`config.mk`:
```
export PLATFORM = asap7
export DESIGN_NAME = bus_source_encoder_flat
export DESIGN_NICKNAME = d
export VERILOG_FILES = /design/src/rtl/bus_source_encoder_if.sv /design/src/rtl/bus_source_encoder.sv /design/src/flat_wrapper.sv
export SDC_FILE = /design/constraint.sdc
export NUM_CORES = 1
export LEC_CHECK = 0
export BUFFER_PORTS_ARGS = -buffer_cell BUFx4_ASAP7_75t_R
export CORE_MARGIN = 1
export CORE_UTILIZATION = 42
export CORNER = TC
export CTS_CLUSTER_SIZE = 12
export DETAILED_ROUTE_END_ITERATION = 6
export HOLD_SLACK_MARGIN = 10.0
export PLACE_DENSITY = 0.66
export SYNTH_ARGS = -nofsm -noshare
export SYNTH_HDL_FRONTEND = slang
export SYNTH_SLANG_ARGS = --single-unit
```
`constraint.sdc`:
```
# times in ps, capacitances in fF
create_clock -name clk -period 540 [get_ports clk]
set_input_delay 162 -clock clk [delete_from_list [all_inputs] [get_ports clk]]
set_output_delay 162 -clock clk [all_outputs]
set_load 2 [all_outputs]
```
`src/rtl/bus_source_encoder_if.sv`:
```
// bus_source_encoder_if: request/select bundle between control logic and the bus source encoder.
// sel_onehot exists only when BUS_ENC_ONEHOT_OUT_EN is defined.
interface bus_source_encoder_if #(
  parameter int NUM_SRC = 32,
  parameter int SEL_W = 5,
  parameter int CNT_W = 8
);
  logic [NUM_SRC-1:0] out_req;
  logic err_clr;
  logic [SEL_W-1:0] sel;
  logic sel_valid;
  logic conflict;
  logic conflict_sticky;
  logic [CNT_W-1:0] conflict_count;
  logic fault;
`ifdef BUS_ENC_ONEHOT_OUT_EN
  logic [NUM_SRC-1:0] sel_onehot;
`endif
  modport master (
    output out_req, err_clr,
    input sel, sel_valid, conflict, conflict_sticky, conflict_count, fault
`ifdef BUS_ENC_ONEHOT_OUT_EN
    , sel_onehot
`endif
  );
  modport slave (
    input out_req, err_clr,
    output sel, sel_valid, conflict, conflict_sticky, conflict_count, fault
`ifdef BUS_ENC_ONEHOT_OUT_EN
    , sel_onehot
`endif
  );
endinterface

```
`src/rtl/bus_source_encoder.sv`:
```
// bus_source_encoder: one-hot out strobes to registered 32:1 bus select, with conflict tracking and fault lockout.
// Define BUS_ENC_ONEHOT_OUT_EN to add the registered sel_onehot output.
module bus_source_encoder #(
  parameter int NUM_SRC = 32,
  parameter int SEL_W = 5,
  parameter int CNT_W = 8,
  parameter int FAULT_LIMIT = 4
) (
  input logic clk,
  input logic clr,
  bus_source_encoder_if.slave bus
);
  typedef enum logic [1:0] {IDLE, DRIVE, CONFL, FAULT} state_t;
  state_t state, state_d, eff;
  logic any, multi, hit, valid_d, conf_d, sticky_d;
  logic [SEL_W-1:0] low, sel_d;
  logic [CNT_W-1:0] cnt_base, cnt_d;
  logic [3:0] run, run_base, run_inc, run_d;
  always_comb begin
    low = '0;
    for (int i = NUM_SRC - 1; i >= 0; i--) if (bus.out_req[i]) low = SEL_W'(i);
  end
  assign any = |bus.out_req;
  assign multi = |(bus.out_req & (bus.out_req - NUM_SRC'(1)));
  // err_clr takes effect before this cycle's request is classified
  assign eff = (state == FAULT && bus.err_clr) ? IDLE : state;
  assign cnt_base = bus.err_clr ? '0 : bus.conflict_count;
  assign run_base = bus.err_clr ? 4'd0 : run;
  assign run_inc = run_base + 4'd1;
  always_comb begin
    state_d = eff == FAULT ? FAULT :
              !any ? IDLE :
              !multi ? DRIVE :
              run_inc == 4'(FAULT_LIMIT) ? FAULT : CONFL;
  end
  always_comb begin
    hit = eff != FAULT && multi;
    sel_d = (eff != FAULT && any) ? low : bus.sel;
    valid_d = any && state_d != FAULT;
    conf_d = hit;
    sticky_d = (bus.conflict_sticky && !bus.err_clr) || hit;
    cnt_d = !multi ? cnt_base : (&cnt_base) ? cnt_base : cnt_base + CNT_W'(1);
    run_d = hit ? run_inc : 4'd0;
  end
  always_ff @(posedge clk) begin
    if (clr) begin
      state <= IDLE;
      run <= '0;
      bus.sel <= '0;
      bus.sel_valid <= 1'b0;
      bus.conflict <= 1'b0;
      bus.conflict_sticky <= 1'b0;
      bus.conflict_count <= '0;
    end else begin
      state <= state_d;
      run <= run_d;
      bus.sel <= sel_d;
      bus.sel_valid <= valid_d;
      bus.conflict <= conf_d;
      bus.conflict_sticky <= sticky_d;
      bus.conflict_count <= cnt_d;
    end
  end
  assign bus.fault = state == FAULT;
`ifdef BUS_ENC_ONEHOT_OUT_EN
  always_ff @(posedge clk) bus.sel_onehot <= (clr || !valid_d) ? '0 : NUM_SRC'(1) << sel_d;
`endif
endmodule

```
`src/flat_wrapper.sv`:
```
// flat-port wrapper written by rule: the top's interface ports become plain ports
module bus_source_encoder_flat 
#(
  parameter int NUM_SRC = 32,
  parameter int SEL_W = 5,
  parameter int CNT_W = 8,
  parameter int FAULT_LIMIT = 4
)
  (clk, clr, bus_out_req, bus_err_clr, bus_sel, bus_sel_valid, bus_conflict, bus_conflict_sticky, bus_conflict_count, bus_fault);
  bus_source_encoder_if #(.NUM_SRC(NUM_SRC), .SEL_W(SEL_W), .CNT_W(CNT_W)) bus_i ();
  input logic clk;
  input logic clr;
  input wire logic [$bits(bus_i.out_req)-1:0] bus_out_req;
  input wire logic [$bits(bus_i.err_clr)-1:0] bus_err_clr;
  output wire logic [$bits(bus_i.sel)-1:0] bus_sel;
  output wire logic [$bits(bus_i.sel_valid)-1:0] bus_sel_valid;
  output wire logic [$bits(bus_i.conflict)-1:0] bus_conflict;
  output wire logic [$bits(bus_i.conflict_sticky)-1:0] bus_conflict_sticky;
  output wire logic [$bits(bus_i.conflict_count)-1:0] bus_conflict_count;
  output wire logic [$bits(bus_i.fault)-1:0] bus_fault;
  assign bus_i.out_req = bus_out_req;
  assign bus_i.err_clr = bus_err_clr;
  assign bus_sel = bus_i.sel;
  assign bus_sel_valid = bus_i.sel_valid;
  assign bus_conflict = bus_i.conflict;
  assign bus_conflict_sticky = bus_i.conflict_sticky;
  assign bus_conflict_count = bus_i.conflict_count;
  assign bus_fault = bus_i.fault;
  bus_source_encoder #(.NUM_SRC(NUM_SRC), .SEL_W(SEL_W), .CNT_W(CNT_W), .FAULT_LIMIT(FAULT_LIMIT)) u_core (.clk(clk), .clr(clr), .bus(bus_i));
endmodule
```
-- Word-level counts from Yosys, hierarchy flattened
Cells that the tools add are included.
- eq/ne operators: 5
- bitwise gates (word level): 2
- add/subtract/negate cells: 3
- mux-type cells: 41
- reduce and logical (&&, ||, !) cells: 11
- operators by type and width (kind ; count):
    5-bit 2-to-1 mux ; 32
    32-bit OR reduction ; 2
    32-bit AND ; 1
    32-bit by 1-bit subtractor with 32-bit output (second input constant) ; 1
    8-bit 2-to-1 mux ; 3
    8-bit by 1-bit adder with 8-bit output (second input constant) ; 1
    2-bit 2-to-1 mux ; 4
    8-bit AND reduction ; 1
    1-bit logical AND ; 5
    4-bit by 1-bit adder with 4-bit output (second input constant) ; 1
    2-bit == test (second input constant) ; 2
    4-bit by 3-bit == test with 1-bit output (second input constant) ; 1
    4-bit 2-to-1 mux ; 1
    2-bit inequality test (second input constant) ; 2
    2-bit OR reduction ; 1
    1-bit logical NOT ; 1
    1-bit logical OR ; 1
    1-bit 2-to-1 mux ; 1
    1-bit inverter ; 1
- output and inout bits: 17
- input bits: 35
- register bits: 22
- word-level logic and storage cells: 69

-- Depth between registers and ports, before layout
Gate-level depths: netlist of run 1.
- depth after elaboration: 32
- depth in mapped cells: 11
- mapped depth without buffers: 8

-- Least setup slack after synthesis of run 1
OpenSTA, ideal clock, no wires.
- path kind: input -> register
- start point: input port bus_out_req[16]
- end point: register, netlist name u_core.bus.conflict_count[5]
- library setup time: 6.8 ps
- path buffers: 1
- setup slack: 31.7 ps
- data arrival time: 501.5 ps
- data required time: 533.2 ps
- cell stages on the path: 9
- cells stage by stage: BUFx2 OR4x1 OR2x2 OR4x1 AO221x1 OR5x1 OA211x2 OR2x2 OA211x2
- longest elaborated chain between the ends: 4
- ends and longest elaborated chain (element ; line ; text):
    from (decl) ; flat_wrapper.sv:13 ; input wire logic [$bits(bus_i.out_req)-1:0] bus_out_req;
    32-bit by 1-bit subtractor with 32-bit output ; bus_source_encoder.sv:24 ; assign multi = |(bus.out_req & (bus.out_req - NUM_SRC'(1)));
    32-bit AND (*) ; bus_source_encoder.sv:24 ;
    32-bit OR reduction (*) ; bus_source_encoder.sv:24 ;
    8-bit 2-to-1 mux (*) ; bus_source_encoder.sv:42 ; cnt_d = !multi ? cnt_base : (&cnt_base) ? cnt_base : cnt_base + CNT_W'(1);
Mark *: on every way between the ends. The rest lies on a longest branch, timed or not.
A chain may end at the register's enable or synchronous reset.

-- Final worst setup path of run 1
- start point: input port bus_out_req[2]
- end point: register, netlist name u_core.bus.conflict_count[5]
- longest elaborated chain between the ends: 4
- ends and longest elaborated chain (element ; line):
    32-bit by 1-bit subtractor with 32-bit output ; bus_source_encoder.sv:24
    32-bit AND (*) ; bus_source_encoder.sv:24
    32-bit OR reduction (*) ; bus_source_encoder.sv:24
    8-bit 2-to-1 mux (*) ; bus_source_encoder.sv:42
Marks and branches as above.

==> metrics, run 1 <==
status complete, no violations; Root Buffer BUFx2; placed cell count 340; Final Max Slew Viols 0; Syn Area/Cell 0.110 sq um; IO Port Bufs between 50 and 60; die width 9.89 um; post-synthesis cell area 26.1 sq um; crit path buf inv count 1; Cell Pwr Density roughly 3000 nW/um^2; Setup crit start bus_out_req[2]; library cells used by synthesis 33; first-pass GRT wire length 926 um; gr usage total between 7 and 8%; max_slew headroom 73.5%; post-detail-place hpwl 466 um; Tmin final slightly below 500 ps; DRC viols 0; CP endpoint kind flop; Core Region between 50 and 60 sq um; GRT Residual Overflow 0; CTS max path bufs 2; starting density of the core 44.1%; post-CTS setup buffers 0; antenna fix cells 0; worst path cell trace BUFx4, OR4x1, OR3x1, OR4x1, AO221x1, OR5x1, OA211x2, OR2x2, OA211x2; CTS-repair resized insts 0; DR vias 2290; CTS Hold Bufs 0; placed inst area between 30 and 40 sq um; worst r2r path cells 8; origin of the critical flop-to-flop path u_core.bus.conflict_count[2]; Area Growth Syn to Fin 25.8%; Peak Freq 2030 MHz; final instance area 32.9 sq um; Leak between 20 and 30 nW; CP top delay family simple AND/OR/NAND/NOR gates; DP Worst Slack -7.44 ps; clock sink count 22; arrival time worst endpoint 540 ps; largest net degree at the start of global routing 14; routed len/inst 1.63 um; HP Class reg2reg; Worst path max stage delay 61 ps; synth warn 1; number of cells on the critical path 9; Critical Path RT around 590 ps; crit share post-route 91.3%; Die Area 97.8 sq um; DR iter-0 viols 37; non-filler cells, final around 340; area of the multi-input gates 17.1 sq um; Max VDD drop 0.000681 V; vias in the first global route 2172; Final Skew 5.03 ps; Die H 9.89 um; ratio of cells with drive above 1 in the final layout 42.4%; RSZ-0062 raised after global routing false; Worst R2R End u_core.bus.conflict_count[2]; max_cap viols 0; Worst setup SP type input port; CTS clock-pin slew for the worst setup and hold paths 40 ps; Setup TNS 0 ps; total wire length 560 um; GP Congestion 0.539; Critical Path Slowest Stage Cell OR5x1; antenna-violating nets left 0; sequential share of the synthesized area roughly a quarter; Post-Synthesis Cells 238; htree depth 1; Setup Viol. Count Final 0; Worst Setup EP u_core.bus.conflict_count[5]; FF-to-FF setup slack 233 ps; cts bufs inserted 3; vias per cell 6.66; ys flop type DFFHQNx1; Clk Latency, worst-skew pair 50 ps; Min Hold Slack 64.9 ps; Ports 52; Worst-Margin Slew around 85 ps; TritonRoute pass-1 iters 4; Net count, final between 300 and 400; # rows 28; post-synthesis async set-or-reset flop share 0%; Final Hold Viols 0; Syn Nets 273; Register Area around 6.4 sq um; CP Class in2reg; smallest setup slack after layout 46.9 ps; CTS tree built; register bit count reported by yosys 22; Fillers 346; CP max FO 12
metrics by stage:
| stage | power [mW] | utilization, % |
|---|---|---|
| after global routing | 0.104 | 55.5 |
| after detailed placement | 0.0813 | 55.0 |
| final | 0.101 | 55.5 |
| after global placement | 0.0813 | 55.0 |
| after floorplan | 0.0683 | - |
| after CTS | 0.102 | 55.5 |
metal layers:
metal	up-vias	GRT usage (%)	share of wire (%)	wire length (um)
M1	946	-	-	-
M2	1193	15.2	39	219
M6	0	0	0	0
M7	-	0	0	0
M4	26	3.10	10	57
M3	125	14.0	46	259
M5	0	2.63	4.3	24
worst reg2reg max path, delay by kind of cell (launching register included):
family | cells | stage delay [ps]
and+or+nand+nor | 4 | 140
xor gates and xnor gates | 1 | 29
AOI/OAI and AO/OA | 1 | 39
buffers and inverters | 2 | 25
DFF | 1 | 67
cell usage in the layout, fill, tap and decap left out, types with 3 or more instances in the layout:
cell / n
DFFHQNx1: 22
OA211x2: 10
INVx1: 45
BUFx3: 3
AND3x1: 7
BUFx4: 51
NAND2x1: 6
AO22x1: 3
NOR2x1: 15
BUFx2: 3
OR4x1: 13
OR5x1: 7
AO21x1: 15
MAJx2: 3
AOI21x1: 5
AO221x1: 3
OR2x2: 21
OR3x1: 17
OA21x2: 16
flip-flops by register name (all words and copies together), names as in the netlist:
signal and flops:
u_core.bus.conflict 1, u_core.bus.conflict_count 8, u_core.bus.sel 5, u_core.bus.conflict_sticky 1, u_core.state 2, u_core.bus.sel_valid 1, u_core.run 4
power breakdown:
part           switching [mW]  total, mW  internal [mW]
Combinational          0.0130     0.0292         0.0162
Clock                  0.0153     0.0218        0.00656
Sequential            0.00108     0.0499         0.0488
worst min-delay path by stage:
stage,from,end,slack (ps),cells after the start
global placement,u_core.bus.conflict_sticky,u_core.bus.conflict_sticky,66,2
floorplan,u_core.bus.sel[4],u_core.bus.sel[4],67,2
global route,u_core.bus.conflict_sticky,u_core.bus.conflict_sticky,68,2
finish,u_core.bus.conflict_sticky,u_core.bus.conflict_sticky,65,2
CTS,u_core.bus.conflict_sticky,u_core.bus.conflict_sticky,65,2
detailed placement,u_core.bus.conflict_sticky,u_core.bus.conflict_sticky,66,2
Yosys cell counts (all sizes together), types with 3 or more instances:
master | number | area, sq um
AND3 | 7 | 0.612
AO21 | 15 | 1.31
AO22 | 3 | 0.394
AO221 | 3 | 0.437
AOI21 | 5 | 0.583
BUF | 8 | 0.656
DFFHQN | 22 | 6.42
INV | 45 | 1.97
MAJ | 3 | 0.394
NAND2 | 6 | 0.525
NOR2 | 15 | 1.31
OA21 | 16 | 1.63
OA211 | 10 | 1.17
OR2 | 21 | 1.84
OR3 | 17 | 1.49
OR4 | 13 | 1.33
OR5 | 7 | 0.816
area by class of cell:
class	count	share of cell area (%)
sequential	22	19.5
tap	56	4.97
clock buffer	3	0.665
inverter	45	5.99
clock inverter	1	0.222
timing repair buffer	54	16.6
multi-input combinational	163	52.0
cell families after synthesis:
family          count (synthesis)  share of synthesized area, %
compound gates                 66                          29.6
xor+xnor                        4                          2.46
fa+ha+maj                       3                          1.51
buf+inv                        53                          10.0
flops                          22                          24.6
simple gates                   90                          31.8
Note: power is estimated with default switching activity, not from simulation.
==> run 2, diff against run 1 <==
--- a/config.mk
+++ b/config.mk
@@ -13,6 +13,7 @@
 export DETAILED_ROUTE_END_ITERATION = 6
 export HOLD_SLACK_MARGIN = 10.0
 export PLACE_DENSITY = 0.66
+export SETUP_SLACK_MARGIN = 50.0
 export SYNTH_ARGS = -nofsm -noshare
 export SYNTH_HDL_FRONTEND = slang
 export SYNTH_SLANG_ARGS = --single-unit
==> run 2 against run 1 <==
  * Sequential share of layout area up 0.087 points
  * Die area unchanged
  * Hold slack about the same
  * Critical path depth unchanged
  * Sequential cell count unchanged
  * Final area down 0.44%
==> metrics, run 2 (synthesis gave the netlist of run 1 again) <==
status complete, no violations (unchanged); vias per cell 6.69 (was 6.66); Max VDD drop 0.000879 V (was 0.000681 V); Largest register FFs 8 (unchanged); CTS clock-pin slew for the worst setup and hold paths 34 ps (was 40 ps); GP Congestion 0.554 (was 0.539); DRC viols 0 (unchanged); commonest non-fill, non-tap cells in the layout BUFx4, INVx1, DFFHQNx1, OR2x2 (was BUFx4, INVx1, DFFHQNx1, OR2x2, OR3x1); Root Buffer BUFx2 (unchanged); Fillers 334 (was 346); post-detail-place hpwl 456 um (was 466 um); most common cell after layout, fill and taps aside BUFx4 (unchanged); Die H 9.89 um (unchanged); Final Max Slew Viols 0 (unchanged); Cell Pwr Density 3020 nW/um^2 (was 3070 nW/um^2); total power 98.7 uW (was 101 uW); DP Worst Slack -6.25 ps (was -7.44 ps); Top Registers u_core.bus.conflict_count: 8 flops, u_core.bus.sel: 5 flops, u_core.run: 4 flops (unchanged); Worst-Margin Slew 83.6 ps (was 84.8 ps); CTS-repair resized insts 1 (was 0); Worst setup SP type input port (unchanged); DR iter-0 viols 46 (was 37); gr usage total 7.30% (was 7.16%); CP endpoint kind flop (unchanged); htree depth 1 (unchanged); IO Port Bufs 51 (unchanged); RSZ-0062 raised after global routing false (unchanged); Critical Path RT 586 ps (was 587 ps); routed length on M4 47 um (was 57 um); wl on M2 231 um (was 219 um); M3 wire length 254 um (was 259 um); smallest setup slack after layout 57.7 ps (was 46.9 ps); clock sink count 22 (unchanged); ratio of cells with drive above 1 in the final layout 42.3% (was 42.4%); die width 9.89 um (unchanged); total wire length 561 um (was 560 um); Die Area 97.8 sq um (unchanged); antenna-violating nets left 0 (unchanged); vias in the first global route 2248 (was 2172); GRT Residual Overflow 0 (unchanged); Peak Freq 2070 MHz (was 2030 MHz); placed inst area 32.5 sq um (was 32.6 sq um); CP max FO 12 (unchanged); CTS max path bufs 2 (unchanged); Critical Path Slowest Stage Cell OR5x1 (unchanged); FF-to-FF setup slack 232 ps (was 233 ps); worst path cell trace BUFx4, OR4x1, OR3x2, OA31x2, OR5x1, OR5x1, OA211x2, OR2x2, OA211x2 (was BUFx4, OR4x1, OR3x1, OR4x1, AO221x1, OR5x1, OA211x2, OR2x2, OA211x2); post-CTS setup buffers 0 (unchanged); final instance area 32.7 sq um (was 32.9 sq um); first-pass GRT wire length 967 um (was 926 um); Area Growth Syn to Fin 25.2% (was 25.8%); Final Skew 3.58 ps (was 5.03 ps); Clk Latency, worst-skew pair 47 ps (was 50 ps); Core Region 59.2 sq um (unchanged); cts bufs inserted 3 (unchanged); CTS tree built (unchanged); arrival time worst endpoint 529 ps (was 540 ps); Leak 29.9 nW (about the same); Net count, final 323 (was 324); Tmin final 482 ps (was 493 ps); starting density of the core 44.1% (unchanged); TritonRoute pass-1 iters 2 (was 4); largest net degree at the start of global routing 14 (unchanged); max_slew headroom 73.9% (was 73.5%); antenna fix cells 0 (unchanged); CP Class in2reg (unchanged); DR vias 2289 (was 2290); most flop-heavy register u_core.bus.conflict_count (unchanged); # rows 28 (unchanged); Worst path max stage delay 60 ps (was 61 ps); HP Class reg2reg (unchanged); Ports 52 (unchanged); routed len/inst 1.64 um (was 1.63 um); Setup Viol. Count Final 0 (unchanged); CTS Hold Bufs 0 (unchanged); max_cap viols 0 (unchanged); Setup TNS 0 ps (unchanged); crit share post-route 89.3% (was 91.3%); Final Hold Viols 0 (unchanged)
run 2: per-stage QoR:
| step | instances | utilization, % | hold slack [ps] |
|---|---|---|---|
| after detailed placement | 339 | 54.9 | 66.2 |
| after global placement | 339 | 54.9 | 65.4 |
| after global routing | 342 | 55.3 | 66.8 |
| after floorplan | 238 | - | 66.6 |
| after CTS | 342 | 55.3 | 65.3 |
| final | 342 | 55.3 | 64.9 |
run 2: layout make-up:
type / instances / area, sq um / area share, %
inverter: 45 / 1.97 / 6.02
multi-input combinational: 163 / 17.1 / 52.3
clock buffer: 3 / 0.219 / 0.668
sequential: 22 / 6.42 / 19.6
tap: 56 / 1.63 / 4.99
timing repair buffer: 53 / 5.38 / 16.4
run 2: worst max-delay path, delay by kind of cell:
| kind | cells | cell delay, ps |
|---|---|---|
| buf+inv | 1 | 25 |
| compound gates | 3 | 111 |
| simple gates | 5 | 229 |
run 2: per-layer routing:
metal | GRT usage, % | share of wire [%]
M2 | 17.1 | 41
M3 | 13.4 | 45
M4 | 2.73 | 8.4
M5 | 2.33 | 4.8
M6 | 0 | 0
M7 | 0 | 0
run 2: where the power goes:
part | total, mW | internal, mW | leakage (nW) | switching [mW]
logic | 0.0291 | 0.0160 | 24.8 | 0.0132
clock network | 0.0195 | 0.00583 | 0.205 | 0.0137
registers | 0.0500 | 0.0489 | 4.90 | 0.00109
run 2: path summary, 6_finish.rpt:
check | startpoint | endpoint | cells after the start
worst max-delay path | bus_out_req[2] | u_core.bus.conflict_count[5] | 9
worst min-delay path | u_core.bus.conflict_sticky | u_core.bus.conflict_sticky | 2
worst max register to register | u_core.bus.conflict_count[0] | u_core.bus.conflict_count[2] | 8
worst min register to register | u_core.bus.conflict_sticky | u_core.bus.conflict_sticky | 2
